<file path="src/rtl/axi_burst_mem_slave.sv">
// ---------------------------------------------------------------------------
// axi_burst_mem_slave
//
// AXI4 INCR burst responder in front of a dual-port memory (one write port,
// one registered read port). Write bursts are streamed into the memory at one
// beat per cycle. Read bursts use one memory read followed by one R beat, so
// they deliver one beat every two cycles. The write and read channels are
// independent, and each channel has at most one burst outstanding.
//
// Ports
//   clk, rst             : clock, synchronous active-high reset
//   s_axi_aw*            : write address channel (word address, len = beats-1)
//   s_axi_w*             : write data channel (wlast is checked, not trusted)
//   s_axi_b*             : write response (00 OKAY, 10 SLVERR on wlast error)
//   s_axi_ar*            : read address channel
//   s_axi_r*             : read data channel
//   mem_write_*          : memory write port (en, address, data)
//   mem_read_*           : memory read port (en, address)
//   mem_data_out         : memory read data, valid the cycle after mem_read_en
// ---------------------------------------------------------------------------
module axi_burst_mem_slave #(
    parameter int DATA_WIDTH = 8,
    parameter int ADDR_WIDTH = 10
) (
    input  logic                  clk,
    input  logic                  rst,
    input  logic [ADDR_WIDTH-1:0] s_axi_awaddr,
    input  logic [7:0]            s_axi_awlen,
    input  logic                  s_axi_awvalid,
    output logic                  s_axi_awready,
    input  logic [DATA_WIDTH-1:0] s_axi_wdata,
    input  logic                  s_axi_wlast,
    input  logic                  s_axi_wvalid,
    output logic                  s_axi_wready,
    output logic [1:0]            s_axi_bresp,
    output logic                  s_axi_bvalid,
    input  logic                  s_axi_bready,
    input  logic [ADDR_WIDTH-1:0] s_axi_araddr,
    input  logic [7:0]            s_axi_arlen,
    input  logic                  s_axi_arvalid,
    output logic                  s_axi_arready,
    output logic [DATA_WIDTH-1:0] s_axi_rdata,
    output logic                  s_axi_rlast,
    output logic                  s_axi_rvalid,
    input  logic                  s_axi_rready,
    output logic                  mem_write_en,
    output logic [ADDR_WIDTH-1:0] mem_write_address,
    output logic [DATA_WIDTH-1:0] mem_data_in,
    output logic                  mem_read_en,
    output logic [ADDR_WIDTH-1:0] mem_read_address,
    input  logic [DATA_WIDTH-1:0] mem_data_out
);

    typedef enum logic [1:0] {W_IDLE, W_DATA, W_RESP} w_state_t;
    typedef enum logic [1:0] {R_IDLE, R_READ, R_DATA} r_state_t;

    // ---------------- write channel ----------------
    w_state_t              r_w_state;
    logic [ADDR_WIDTH-1:0] r_waddr;
    logic [7:0]            r_wlen;
    logic [7:0]            r_wcnt;
    logic                  r_werr;
    logic                  r_awready;
    logic                  r_wready;
    logic                  r_bvalid;
    logic [1:0]            r_bresp;

    logic w_aw_hs;
    logic w_w_hs;
    logic w_w_final;
    logic w_wlast_bad;

    assign w_aw_hs     = s_axi_awvalid & r_awready;
    assign w_w_hs      = s_axi_wvalid & r_wready;
    assign w_w_final   = (r_wcnt == r_wlen);
    // wlast must be present on the final beat and absent on all others.
    assign w_wlast_bad = (s_axi_wlast != w_w_final);

    // NOTE: sequential state uses non-blocking assignments only; where a
    // register gets a default and a later override in the same branch, the
    // last non-blocking assignment wins.
    always_ff @(posedge clk) begin
        if (rst) begin
            r_w_state <= W_IDLE;
            r_waddr   <= '0;
            r_wlen    <= '0;
            r_wcnt    <= '0;
            r_werr    <= 1'b0;
            r_awready <= 1'b0;
            r_wready  <= 1'b0;
            r_bvalid  <= 1'b0;
            r_bresp   <= 2'b00;
        end else begin
            case (r_w_state)
                W_IDLE: begin
                    r_awready <= 1'b1;
                    if (w_aw_hs) begin
                        r_waddr   <= s_axi_awaddr;
                        r_wlen    <= s_axi_awlen;
                        r_wcnt    <= '0;
                        r_werr    <= 1'b0;
                        r_awready <= 1'b0;
                        r_wready  <= 1'b1;
                        r_w_state <= W_DATA;
                    end
                end
                W_DATA: begin
                    if (w_w_hs) begin
                        r_waddr <= r_waddr + 1'b1;  // wraps modulo 2^ADDR_WIDTH
                        r_wcnt  <= r_wcnt + 8'd1;
                        if (w_wlast_bad) r_werr <= 1'b1;
                        // The beat count alone ends the burst; wlast only
                        // affects the response code.
                        if (w_w_final) begin
                            r_wready  <= 1'b0;
                            r_bvalid  <= 1'b1;
                            r_bresp   <= (r_werr | w_wlast_bad) ? 2'b10 : 2'b00;
                            r_w_state <= W_RESP;
                        end
                    end
                end
                W_RESP: begin
                    if (s_axi_bready) begin
                        r_bvalid  <= 1'b0;
                        r_bresp   <= 2'b00;
                        r_awready <= 1'b1;
                        r_w_state <= W_IDLE;
                    end
                end
                default: r_w_state <= W_IDLE;
            endcase
        end
    end

    assign s_axi_awready     = r_awready;
    assign s_axi_wready      = r_wready;
    assign s_axi_bvalid      = r_bvalid;
    assign s_axi_bresp       = r_bresp;
    // The strobe is masked by rst so a beat presented while reset is asserted
    // never reaches the memory.
    assign mem_write_en      = r_wready & s_axi_wvalid & ~rst;
    assign mem_write_address = r_waddr;
    assign mem_data_in       = r_wready ? s_axi_wdata : '0;

    // ---------------- read channel ----------------
    r_state_t              r_r_state;
    logic [ADDR_WIDTH-1:0] r_raddr;
    logic [7:0]            r_rlen;
    logic [7:0]            r_rcnt;
    logic                  r_arready;
    logic                  r_rvalid;
    logic                  r_rd_en;

    logic w_ar_hs;
    logic w_rlast;

    assign w_ar_hs = s_axi_arvalid & r_arready;
    assign w_rlast = r_rvalid & (r_rcnt == r_rlen);

    always_ff @(posedge clk) begin
        if (rst) begin
            r_r_state <= R_IDLE;
            r_raddr   <= '0;
            r_rlen    <= '0;
            r_rcnt    <= '0;
            r_arready <= 1'b0;
            r_rvalid  <= 1'b0;
            r_rd_en   <= 1'b0;
        end else begin
            case (r_r_state)
                R_IDLE: begin
                    r_arready <= 1'b1;
                    if (w_ar_hs) begin
                        r_raddr   <= s_axi_araddr;
                        r_rlen    <= s_axi_arlen;
                        r_rcnt    <= '0;
                        r_arready <= 1'b0;
                        r_rd_en   <= 1'b1;
                        r_r_state <= R_READ;
                    end
                end
                R_READ: begin
                    // Memory output becomes valid now and is held by the
                    // memory until the next read strobe.
                    r_rd_en   <= 1'b0;
                    r_rvalid  <= 1'b1;
                    r_r_state <= R_DATA;
                end
                R_DATA: begin
                    if (s_axi_rready) begin
                        r_rvalid <= 1'b0;
                        if (w_rlast) begin
                            r_arready <= 1'b1;
                            r_r_state <= R_IDLE;
                        end else begin
                            r_raddr   <= r_raddr + 1'b1;
                            r_rcnt    <= r_rcnt + 8'd1;
                            r_rd_en   <= 1'b1;
                            r_r_state <= R_READ;
                        end
                    end
                end
                default: r_r_state <= R_IDLE;
            endcase
        end
    end

    assign s_axi_arready    = r_arready;
    assign s_axi_rvalid     = r_rvalid;
    assign s_axi_rlast      = w_rlast;
    assign s_axi_rdata      = r_rvalid ? mem_data_out : '0;
    assign mem_read_en      = r_rd_en & ~rst;
    assign mem_read_address = r_raddr;

endmodule

</file>
<file path="config.mk">
export PLATFORM = asap7
export DESIGN_NAME = axi_burst_mem_slave
export DESIGN_NICKNAME = d
export VERILOG_FILES = /design/src/rtl/axi_burst_mem_slave.sv
export SDC_FILE = /design/constraint.sdc
export NUM_CORES = 1
export LEC_CHECK = 0
export ABC_AREA = 1
export BUFFER_PORTS_ARGS = -buffer_cell BUFx2_ASAP7_75t_R
export CAP_MARGIN = 20
export CORE_UTILIZATION = 56
export CORNER = WC
export DETAILED_ROUTE_END_ITERATION = 10
export GPL_TIMING_DRIVEN = 0
export PLACE_DENSITY = 0.83
export RECOVER_POWER = 25
export SETUP_SLACK_MARGIN = 30.0
export SYNTH_ARGS = -nofsm -noshare
export SYNTH_HDL_FRONTEND = slang
export SYNTH_SLANG_ARGS = --single-unit
</file>
<file path="constraint.sdc">
# times in ps, capacitances in fF
create_clock -name clk -period 560 [get_ports clk]
set_input_delay 112 -clock clk [delete_from_list [all_inputs] [get_ports clk]]
set_output_delay 112 -clock clk [all_outputs]
set_load 3 [all_outputs]
</file>
<file path="asap7_excerpts/config.mk">
# Some lines of asap7/config.mk
# A value set with ?= is a default, which the design's own settings replace.
export DONT_USE_CELLS          = *x1p*_ASAP7* *xp*_ASAP7*
export DONT_USE_CELLS          += SDF* ICG*
export IO_PLACER_H             ?= M4
export IO_PLACER_V             ?= M5
export PLACE_DENSITY ?= 0.60
export MIN_ROUTING_LAYER       ?= M2
export MIN_CLK_ROUTING_LAYER   ?= M4
export MAX_ROUTING_LAYER       ?= M7
</file>
<file path="asap7_excerpts/tech.lef">
# Some lines of asap7/lef/asap7_tech_1x_201209.lef
LAYER M2
  TYPE ROUTING ;
  DIRECTION HORIZONTAL ;
  WIDTH 0.018 ;
  PITCH 0.045 0.036 ;
END M2
LAYER M3
  TYPE ROUTING ;
  DIRECTION VERTICAL ;
  PITCH 0.036 ;
  WIDTH 0.018 ;
END M3
LAYER M4
  TYPE ROUTING ;
  DIRECTION HORIZONTAL ;
  PITCH 0.048 ;
  WIDTH 0.024 ;
END M4
LAYER M5
  TYPE ROUTING ;
  DIRECTION VERTICAL ;
  PITCH 0.048 ;
  WIDTH 0.024 ;
END M5
LAYER M6
  TYPE ROUTING ;
  DIRECTION HORIZONTAL ;
  PITCH 0.064 ;
  WIDTH 0.032 ;
END M6
LAYER M7
  TYPE ROUTING ;
  DIRECTION VERTICAL ;
  PITCH 0.064 ;
  WIDTH 0.032 ;
  TYPE ROUTING ;
  DIRECTION VERTICAL ;
END M7
# Some lines of asap7/lef/asap7sc7p5t_28_R_1x_220121a.lef
SITE asap7sc7p5t
  CLASS CORE ;
  SIZE 0.054 BY 0.270 ;
END asap7sc7p5t
</file>
<file path="asap7_excerpts/setRC.tcl">
# Some lines of asap7/setRC.tcl
# Resistance in kohm and capacitance in fF, per um of wire. Final timing uses extracted values instead.
set_layer_rc -layer M2 -resistance 4.62311E-02 -capacitance 1.84542E-01
set_layer_rc -layer M3 -resistance 3.63251E-02 -capacitance 1.53955E-01
set_layer_rc -layer M4 -resistance 2.03083E-02 -capacitance 1.89434E-01
set_layer_rc -layer M5 -resistance 1.93005E-02 -capacitance 1.71593E-01
set_layer_rc -layer M6 -resistance 1.18619E-02 -capacitance 1.76146E-01
set_layer_rc -layer M7 -resistance 1.25311E-02 -capacitance 1.47030E-01
set_wire_rc -signal -resistance 3.23151E-02 -capacitance 1.73323E-01
set_wire_rc -clock -resistance 5.13971E-02 -capacitance 1.44549E-01
</file>
<file path="asap7_excerpts/cells.lib">
/* An excerpt, not the whole library; the values are those that the flow read. It holds, for a
   selection of cell families, the type with the most total area after synthesis of run 1. Some
   cells of the worst setup path after layout of run 1 are included. Delay tables are given for some
   arcs of that path, cut to the rows and columns near its slews and loads. Where several tables fit
   an arc's edges, the slowest sets its delay; tables that set no delay on this path are left out.
   The other tables are samples, cut to their first index points. Units and nominal conditions, the
   same in each file, are given once. Other cells, attributes and tables are omitted. */
/* asap7/lib/NLDM/asap7sc7p5t_AO_RVT_SS_nldm_211120.lib.gz */
library (asap7sc7p5t_AO_RVT_SS_nldm_211120) {
  delay_model : table_lookup;
  capacitive_load_unit (1,ff);
  leakage_power_unit : "1pW";
  time_unit : "1ps";
  voltage_unit : "1V";
  nom_temperature : 100;
  nom_voltage : 0.63;
  operating_conditions (PVT_0P63V_100C) {
    process : 1;
    temperature : 100;
    voltage : 0.63;
  }
  cell (AOI21x1_ASAP7_75t_R) {
    area : 0.11664;
    leakage_power () {
      value : 1808.77;
    }
    pin (Y) {
      direction : output;
      function : "(!A1 * !B) + (!A2 * !B)";
    }
    pin (A1) {
      direction : input;
      capacitance : 1.02945;
    }
    pin (A2) {
      direction : input;
      capacitance : 0.885352;
    }
    pin (B) {
      direction : input;
      capacitance : 1.06635;
    }
  }
}
/* asap7/lib/NLDM/asap7sc7p5t_INVBUF_RVT_SS_nldm_220122.lib.gz */
library (asap7sc7p5t_INVBUF_RVT_SS_nldm_211120) {
  lu_table_template (delay_template_7x7_x1) {
    variable_1 : input_net_transition;
    variable_2 : total_output_net_capacitance;
  }
  cell (BUFx2_ASAP7_75t_R) {
    area : 0.0729;
    pin (Y) {
      direction : output;
      function : "A";
      timing () {
        related_pin : "A";
        timing_sense : positive_unate;
        timing_type : combinational;
        cell_fall (delay_template_7x7_x1) {
          index_1 ("10, 20, 40");
          index_2 ("2.88, 5.76");
          values ( \
            "33.9744, 41.8852", \
            "37.607, 45.5072", \
            "44.6455, 52.5143" \
          );
        }
      }
    }
    pin (A) {
      direction : input;
      capacitance : 0.5065;
    }
  }
  cell (INVx1_ASAP7_75t_R) {
    area : 0.04374;
    pin (Y) {
      direction : output;
      function : "!A";
      timing () {
        related_pin : "A";
        timing_sense : negative_unate;
        timing_type : combinational;
        cell_fall (delay_template_7x7_x1) {
          index_1 ("40, 80");
          index_2 ("0.72, 1.44");
          values ( \
            "17.9629, 23.5335", \
            "24.2246, 32.2549" \
          );
        }
      }
    }
    pin (A) {
      direction : input;
      capacitance : 0.578766;
    }
  }
}
/* asap7/lib/NLDM/asap7sc7p5t_OA_RVT_SS_nldm_211120.lib.gz */
library (asap7sc7p5t_OA_RVT_SS_nldm_211120) {
  cell (OAI21x1_ASAP7_75t_R) {
    area : 0.11664;
    leakage_power () {
      value : 1909.21;
    }
    pin (Y) {
      direction : output;
      function : "(!A1 * !A2) + (!B)";
    }
    pin (A1) {
      direction : input;
      capacitance : 1.02824;
    }
    pin (A2) {
      direction : input;
      capacitance : 0.874367;
    }
    pin (B) {
      direction : input;
      capacitance : 1.16756;
    }
  }
}
/* asap7/lib/NLDM/asap7sc7p5t_SEQ_RVT_SS_nldm_220123.lib */
library (asap7sc7p5t_SEQ_RVT_SS_nldm_220123) {
  lu_table_template (delay_template_7x7) {
    variable_1 : input_net_transition;
    variable_2 : total_output_net_capacitance;
  }
  power_lut_template (passive_power_template_7x1) {
    variable_1 : input_transition_time;
  }
  cell (DFFHQNx1_ASAP7_75t_R) {
    area : 0.2916;
    leakage_power () {
      value : 3148.24;
    }
    pin (QN) {
      direction : output;
      function : "IQN";
      timing () {
        related_pin : "CLK";
        timing_sense : non_unate;
        timing_type : rising_edge;
        cell_fall (delay_template_7x7) {
          index_1 ("20, 40, 80, 160");
          index_2 ("0.72, 1.44, 2.88");
          values ( \
            "74.375, 82.6789, 95.7604", \
            "81.2066, 89.5065, 102.591", \
            "91.8459, 100.137, 113.216", \
            "106.723, 115.02, 128.135" \
          );
        }
      }
    }
    pin (CLK) {
      direction : input;
      capacitance : 0.446638;
      internal_power () {
        when : "(!D * !QN)";
        fall_power (passive_power_template_7x1) {
          index_1 ("5, 10");
          values ( \
            "0.451302, 0.449199" \
          );
        }
      }
    }
    pin (D) {
      direction : input;
      capacitance : 0.524726;
    }
    ff (IQN,IQNN) {
      clocked_on : "CLK";
      next_state : "!D";
    }
  }
}
/* asap7/lib/NLDM/asap7sc7p5t_SIMPLE_RVT_SS_nldm_211120.lib.gz */
library (asap7sc7p5t_SIMPLE_RVT_SS_nldm_211120) {
  lu_table_template (delay_template_7x7_x1) {
    variable_1 : input_net_transition;
    variable_2 : total_output_net_capacitance;
  }
  power_lut_template (power_template_7x7_x1) {
    variable_1 : input_transition_time;
    variable_2 : total_output_net_capacitance;
  }
  cell (NAND2x1_ASAP7_75t_R) {
    area : 0.08748;
    leakage_power () {
      value : 1019.9;
    }
    pin (Y) {
      direction : output;
      function : "(!A) + (!B)";
      internal_power () {
        related_pin : "B";
        rise_power (power_template_7x7_x1) {
          index_1 ("5, 10");
          index_2 ("0.72, 1.44, 2.88");
          values ( \
            "0.154834, 0.159677, 0.1632", \
            "0.148475, 0.154539, 0.158739" \
          );
        }
      }
    }
    pin (A) {
      direction : input;
      capacitance : 0.924899;
    }
    pin (B) {
      direction : input;
      capacitance : 0.924444;
    }
  }
  cell (NOR2x1_ASAP7_75t_R) {
    area : 0.08748;
    leakage_power () {
      value : 1352.53;
    }
    pin (Y) {
      direction : output;
      function : "(!A * !B)";
      timing () {
        related_pin : "A";
        timing_sense : negative_unate;
        timing_type : combinational;
        cell_fall (delay_template_7x7_x1) {
          index_1 ("10, 20, 40");
          index_2 ("1.44, 2.88, 5.76");
          values ( \
            "17.4208, 24.5666, 38.6405", \
            "21.118, 28.2535, 42.3532", \
            "28.3449, 35.9602, 49.8647" \
          );
        }
      }
    }
    pin (A) {
      direction : input;
      capacitance : 0.940205;
    }
    pin (B) {
      direction : input;
      capacitance : 0.955654;
    }
  }
  cell (XNOR2x1_ASAP7_75t_R) {
    area : 0.17496;
    pin (Y) {
      direction : output;
      function : "(A * B) + (!A * !B)";
      timing () {
        related_pin : "B";
        timing_sense : positive_unate;
        timing_type : combinational;
        when : "A";
        cell_fall (delay_template_7x7_x1) {
          index_1 ("20, 40, 80");
          index_2 ("0.72, 1.44, 2.88");
          values ( \
            "31.0089, 34.7693, 41.5887", \
            "37.6758, 41.4012, 48.2223", \
            "47.159, 50.9787, 57.9874" \
          );
        }
      }
    }
    pin (A) {
      direction : input;
      capacitance : 1.3931;
    }
    pin (B) {
      direction : input;
      capacitance : 1.40192;
    }
  }
}
</file>
---- After elaboration in Yosys (flattened, before gate mapping) ----
Cells that the tools add are included.
word-level totals
  flip-flop bits (word level) ............. 65
  input port bits ......................... 60
  word-level logic and storage cells ...... 119
cells by class
  add/subtract/negate cells ............... 4
  equality and inequality tests ........... 16
  muxes and demuxes ....................... 54
  bitwise operators ....................... 8
  reductions and logical operators ........ 21
operator list
  operator               count
  $mux 8                 7
  $mux 10                5
  $pmux 10 s2            2
  $pmux 8 s2             2
  $reduce_and 4->1       6
  $add 10x1->10 const B  2
  $mux 1                 19
  $mux 2                 9
  $ne 2x2->1 const B     9
  $add 8x1->8 const B    2
  $eq 8x8->1             2
  $pmux 1 s2             6
  $pmux 2 s3             2
  $reduce_and 2->1       5
  $reduce_bool 2->1      5
  $and 1x1->1            6
  $reduce_and 3->1       2
  $eq 2x1->1 const B     2
  $eq 2x2->1 const B     2
  $logic_not 2->1        2
  $pmux 2 s2             1
  $pmux 1 s3             1
  $reduce_bool 3->1      1
  $ne 1x1->1             1
  other kinds (2)        2

---- Depth between registers and ports, before layout ----
Gate-level depths: netlist of run 1.
  depth after elaboration ................. 7
  gate-level depth with buffers ........... 10

---- Worst setup path before layout of run 1 ----
Ideal clock, no wire load.
  path type ............................... in2out
  from .................................... input port rst
  to ...................................... output port mem_write_en
  arrival time ............................ 312.7 ps
  required time ........................... 448.0 ps
  setup slack ............................. 135.3 ps
  cell stages on the path ................. 4
  buffers on the path ..................... 2
  cells stage by stage .................... BUFx2 -> INVx1 -> BUFx2 -> AND3x1
on the way
  cells in the longest elaborated chain, start to end .. 2
RTL lines
  element             RTL line  RTL
  start: declaration  26        input logic rst,
  $not 1->1           141       assign mem_write_en = r_wready & s_axi_wvalid & ~rst;
  $and 1x1->1         141
  end: declaration    46        output logic mem_write_en,
Every way passes these cells.

---- Worst setup path in the final report of run 1 ----
  from .................................... register r_rlen[4]
  to ...................................... output port s_axi_rlast
on the way
  cells in the longest elaborated chain, start to end .. 2
RTL lines
  element                   RTL line  RTL
  start: declaration        148       logic [7:0] r_rlen;
  start signal: assignment  175       r_rlen <= s_axi_arlen;
  $eq 8x8->1                158       assign w_rlast = r_rvalid & (r_rcnt == r_rlen);
  $and 1x1->1               158
  end: declaration          43        output logic s_axi_rlast,
Every way passes these cells.

---- The excerpt's cells in the synthesized netlist of run 1 ----
cells by type
  library cell                   count  total area (µm²)
  DFFHQNx1                       64     18.662
  NAND2x1                        71     6.211
  AOI21x1                        38     4.432
  OAI21x1                        30     3.499
  NOR2x1                         33     2.887
  INVx1                          53     2.318
  BUFx2                          28     2.041
  XNOR2x1                        8      1.400
  types not in the excerpt (24)  168    18.633
  all cells                      493    60.084

---- Worst setup path after layout of run 1, arc by arc ----
Extracted parasitics: loads include the wires, and delays are computed at the effective capacitance, not at the whole load.
launch
  path type ............................... reg2out
  launch clock arrival .................... 95.4 ps
arcs
  library cell  pins     edges       input wire delay (ps)  slew at the input (ps)  output load (fF)  arc delay (ps)
  DFFHQNx1      CLK->QN  rise->fall  0.0                    55.7                    2.69              104.9
  XNOR2x1       B->Y     fall->fall  0.2                    53.5                    1.14              43.0
  NAND2x1       B->Y     fall->rise  0.1                    25.8                    1.00              21.2
  NOR2x1        A->Y     rise->fall  0.1                    26.4                    4.02              35.7
  NAND3x2       B->Y     fall->rise  1.2                    51.0                    3.12              39.6
  INVx1         A->Y     rise->fall  0.1                    44.2                    0.52              17.0
  BUFx2         A->Y     fall->fall  0.0                    16.6                    3.26              37.3
end of the path
  arrival time ............................ 396.1 ps
  required time ........................... 448.0 ps
  setup slack ............................. 51.9 ps

==> flow_summary.ini, run 1 <==
[clock_network]
clk_path_buf_depth = 2
cts_tree = done
clk_pin_slew_ps = 60
insertion_delay_ps = 97
cts_root_buffer = BUFx2
holdBufCountCts = 0
numCtsBuffers = 9
htreeDepth = 3
numClockSinks = 64

[yosys]
postSynthAreaPerCell_um2 = 0.1219
ys_seq_area_frac = 0.3106
syn_area_um2 = 60.08
synth.area.top_cells = DFFHQNx1 (31%), NAND2x1 (10%), AOI21x1 (7.4%), OAI21x1 (5.8%), NOR2x1 (4.8%)
yosys_warnings = 1
syn-instance-count = 493
ys_ff_latch = 64
yosys-top-cells-count = NAND2x1 (71), DFFHQNx1 (64), INVx1 (53)
yosysTopAreaCell = DFFHQNx1
yosysTopAreaCellShare = 0.3106
synth_flop_cell = DFFHQNx1
yosysMostFrequentCell = NAND2x1
ys_types = 32
synthArstFlopShare = 0
synth_nets = 553

[setup_path]
regToRegStartpoint = r_w_state[0]$_SDFFE_PP0P_
cp_slowest_stage_delay_ps = 105
path_max_fanout = 3
r2r_end = r_wcnt[3]$_SDFFE_PP0P_
path_class = reg2out
path_buf_inv = 2
endpoint_kind = output pin
path_cells = XNOR2x1, NAND2x1, NOR2x1, NAND3x2, INVx1, BUFx2
required_ps = 448
regToRegSetupSlack_ps = 100
cp-startpoint = r_rlen[4]$_SDFFE_PP0P_
ff2ff_path_depth = 9
slowest_stage = DFFHQNx1
crit_family = flip-flops
crit_path_start_kind = register
endpoint = s_axi_rlast
path_depth = 6
cp.arrival_ps = 396

[sta]
setup_violations = 0
rsz0062_at_grt = no
slew_headroom = 0.4988
tightestPinTransition_ps = 160.4
whs_ps = 38.57
maxSlewViolCount = 0
min_period_ps = 508.1
hold_viol = 0
min_period_over_period = 0.9072
tns_ps = 0
timing.fmax_mhz = 1968
fin_skew_ps = 9.840

[grt]
grt_pass1_vias = 4503
grt_pass1_wl_um = 1899
grt_usage = 0.09471
overflow = 0
grt_start_max_net_pins = 13

[place]
io_buffers = 103
hpwl_um = 919.1
finalWeightedCongestion = 0.5464
place_area_um2 = 69.81
dpl.cell_count = 672

[routing]
drtAntennaViolNets = 0
wl_um = 1164
dr.pass1.iters = 4
drt_iter0_markers = 56
via_per_inst = 6.287
drt-wirelength-per-cell_um = 1.668
via_count = 4388
drc_errors = 0

[final_layout]
multiInputGateArea_um2 = 35.08
antenna_cells = 0
fillers = 576
final_design_area_no_fill_um2 = 72.23
final_nets = 677
drive_gt1_frac = 0.4228
seqCellArea_um2 = 18.66
final_cell_count_no_fill = 698
synthToLayoutAreaGrowth_pct = 20.21

[pwr]
power_mw = 0.3582
vdd_ir_drop_max_mv = 2.295
p_leak_nw = 929.9
power_density_mw_per_mm2 = 4959

[hold_path]
min_path_cells = 3
hp-class = in2reg
hp-start = s_axi_awaddr[5]

[flow_run]
max-cap-violations = 0

[floorplan]
fp.dieW_um = 12.36
core_um2 = 105.8
die_area_um2 = 152.7
initial_core_util = 0.5678
rows = 38
io_pins = 106
die_h_um = 12.36

[status]
status = complete, no violations
## what timing repair did
item | CTS | global route
setup buffers | 3 | 7
setup endpoints to repair | 1 | 1
resized for setup | 0 | 1
pin swaps | 0 | 0
## logic make-up after synthesis
logic type / count (synthesis) / synth area share
and+or+nand+nor: 163 / 0.2499
buffers and inverters: 104 / 0.1060
xor gates and xnor gates: 28 / 0.07668
other: 1 / 0.0007280
AOI/OAI and AO/OA: 133 / 0.2560
DFF: 64 / 0.3106
## area by class of cell
type / instances / share of cell area
Sequential cell: 64 / 0.2584
Timing Repair Buffer: 113 / 0.1140
Multi-Input combinational cell: 324 / 0.4857
Tap cell: 76 / 0.03068
Clock inverter: 5 / 0.005854
Tie cell: 1 / 0.0006056
Buffer: 42 / 0.04845
Inverter: 62 / 0.03835
Clock buffer: 11 / 0.01797
## routing by layer
layer	vias to the layer above	global-route usage	wire length, µm
M5	0	0.02928	56
M1	1810	-	-
M3	208	0.2118	602
M6	0	0	0
M2	2301	0.1862	404
M4	69	0.03069	100
M7	-	0	0
## cell usage in the layout, fill, tap and decap left out, drive strengths merged, types with 4 or more instances in the layout
cell type	instances
AND3	9
OA21	15
OAI21	30
AO22	4
AO21	16
NOR3	4
AND4	4
XNOR2	18
BUF	166
AOI21	38
AOI22	5
OR3	4
NAND2	71
XOR2	10
NOR2	35
DFFHQN	64
AND2	31
OA211	18
AOI211	4
NAND3	4
INV	67
## worst min-delay path by stage
stage | to | slack (ps)
after floorplan | r_werr$_SDFFE_PP0P_ | 84
after global placement | r_werr$_SDFFE_PP0P_ | 86
after detailed placement | r_werr$_SDFFE_PP0P_ | 89
after CTS | mem_write_address[5]$_SDFFE_PP0P_ | 38
after global routing | mem_write_address[5]$_SDFFE_PP0P_ | 29
final | mem_write_address[5]$_SDFFE_PP0P_ | 39
## tightest hold or removal path, cell delays in order
cell and delay (ps):
BUFx2 24, AOI22x1 16, AOI21x1 14
## registers in the layout (all words and copies together), names as in the netlist, 2 cells and up
name	flops
r_rlen	8
mem_read_address	10
r_r_state	2
r_w_state	2
mem_write_address	10
r_wlen	8
r_wcnt	8
r_rcnt	8
## report_power, final
part | switching [mW] | total [mW] | internal (mW)
Clock | 0.0417 | 0.0780 | 0.0363
Sequential | 0.0112 | 0.138 | 0.126
Combinational | 0.0810 | 0.142 | 0.0607
## metrics by stage
stage | utilization | setup WS [ps]
after global placement | 0.6597 | 76.57
after detailed placement | 0.6597 | 74.74
after floorplan | - | 135.3
after CTS | 0.6780 | 32.21
final | 0.6826 | 51.94
after global routing | 0.6826 | 25.78
Note: power is estimated with default switching activity, not from simulation.
==> run 2: changes to the inputs <==
- CORE_UTILIZATION: 56 -> 57
- CTS_BUF_LIST: default -> BUFx8_ASAP7_75t_R
- PLACE_DENSITY: 0.83 -> 0.84
==> run 2 against run 1 <==
Compared with the run above: register-to-register slack better by 11 ps; sequential share of layout area up 0.11 points; sequential power hardly changed; clock power grew 23%; critical path depth unchanged.
==> flow_summary.ini, run 2 (synthesis gave the netlist of run 1 again) <==
[sta]
hold_viol = 0
timing.fmax_mhz = 1994
tightestPinTransition_ps = 149.7
min_period_ps = 501.6
rsz0062_at_grt = no
setup_violations = 0
fin_skew_ps = 4.086
whs_ps = 72.44
maxSlewViolCount = 0
setup_ws_ps = 58.41
min_period_over_period = 0.8957
slew_headroom = 0.5322
tns_ps = 0

[pwr]
internal_power_mw = 0.2458
clkPwrFrac = 0.256
switching_share = 0.3441
p_leak_nw = 926.2
p_seq_frac = 0.370
p_switching_mw = 0.1294
vdd_ir_drop_max_mv = 2.292
combPwrFrac = 0.374
power_density_mw_per_mm2 = 5229

[routing]
dr.pass1.iters = 4
drc_errors = 0
wl_um = 1148
drt_iter0_markers = 80
via_per_inst = 6.400
dr_wl_m4_um = 100
dr.max_layer_used = M5
wl_m3_um = 572
drt-wirelength-per-cell_um = 1.676
wl_m2_um = 407
drtAntennaViolNets = 0
via_count = 4384

[setup_path]
path_max_fanout = 4
cp.arrival_ps = 390
required_ps = 448
crit_path_start_kind = register
endpoint_kind = output pin
path_class = reg2out

[clock_network]
clk_path_buf_depth = 2
cts_tree = done
htreeDepth = 3
holdBufCountCts = 0
clk_pin_slew_ps = 21
numCtsBuffers = 9
post_cts_resize_count = 0
post_cts.repair.setup_buffers = 0
insertion_delay_ps = 74
numClockSinks = 64
cts_root_buffer = BUFx8

[floorplan]
die_area_um2 = 150.5
fp.dieW_um = 12.27
initial_core_util = 0.5893
rows = 37
die_h_um = 12.27
io_pins = 106
core_um2 = 102.0

[final_layout]
final_design_area_no_fill_um2 = 71.92
synthToLayoutAreaGrowth_pct = 19.70
fillers = 562
final_util = 0.7054
drive_gt1_frac = 0.4108
final_nets = 667
antenna_cells = 0
mostFrequentLayoutCells = BUFx2 (133), NAND2x1 (71), DFFHQNx1 (64)
mostFrequentLayoutCell = BUFx2
seqCellArea_um2 = 18.66
multiInputGateArea_um2 = 35.01

[grt]
grt_pass1_wl_um = 1916
overflow = 0
grt_usage = 0.09576
grt_start_max_net_pins = 11
grt_pass1_vias = 4390

[flow_run]
max-cap-violations = 0

[place]
post-place-ws_ps = 74.35
hpwl_um = 919.8
finalWeightedCongestion = 0.5272
io_buffers = 103
place_area_um2 = 69.75

[status]
status = complete, no violations

[hold_path]
hp-class = in2reg
## run 2: path summary, 6_finish.rpt
kind / from / to / slack [ps] / depth (start not counted)
worst max-delay path: r_rcnt[5]$_SDFFE_PP0P_ / s_axi_rlast / 58 / 6
worst min register to register: r_werr$_SDFFE_PP0P_ / r_werr$_SDFFE_PP0P_ / 91 / 1
worst max register to register: r_rcnt[0]$_SDFFE_PP0P_ / mem_read_address[5]$_SDFFE_PP0P_ / 110 / 8
worst min-delay path: s_axi_awaddr[8] / mem_write_address[8]$_SDFFE_PP0P_ / 72 / 3
## run 2: final cells by class
type | instances | area share
plain buffers | 42 | 0.04865
clock buffers | 12 | 0.02919
clock inverters | 3 | 0.002635
inverters | 62 | 0.03831
multi-input cells | 324 | 0.4867
flip-flops and latches | 64 | 0.2595
well taps | 74 | 0.03000
tie cells | 1 | 0.0006081
repair buffers | 103 | 0.1044
## run 2: power by group through the flow
stage               combinational, mW  clock, mW  sequential [mW]
CTS                             0.142     0.0968            0.139
global route                    0.148      0.100            0.140
floorplan                       0.115          0            0.142
global placement                0.140          0            0.143
finish                          0.141     0.0963            0.139
detailed placement              0.141          0            0.143
## run 2: critical path, cell delays in order (launching register included)
cell      delay [ps]
DFFHQNx1         108
XNOR2x1           48
NAND2x1           32
NOR2x2            27
NAND3x1           41
INVx1             20
BUFx2             39
## run 2: per-stage QoR
stage | power [mW] | std cells
floorplan | 0.2565 | 493
global placement | 0.2824 | 670
detailed placement | 0.2841 | 670
CTS | 0.3779 | 685
global route | 0.3883 | 685
finish | 0.3761 | 685
## run 2: metal layers
metal | global-route usage | vias to the layer above
M2 | 0.1984 | 2311
M1 | - | 1787
M7 | 0 | -
M6 | 0 | 0
M5 | 0.04013 | 0
M3 | 0.2015 | 215
M4 | 0.02632 | 71
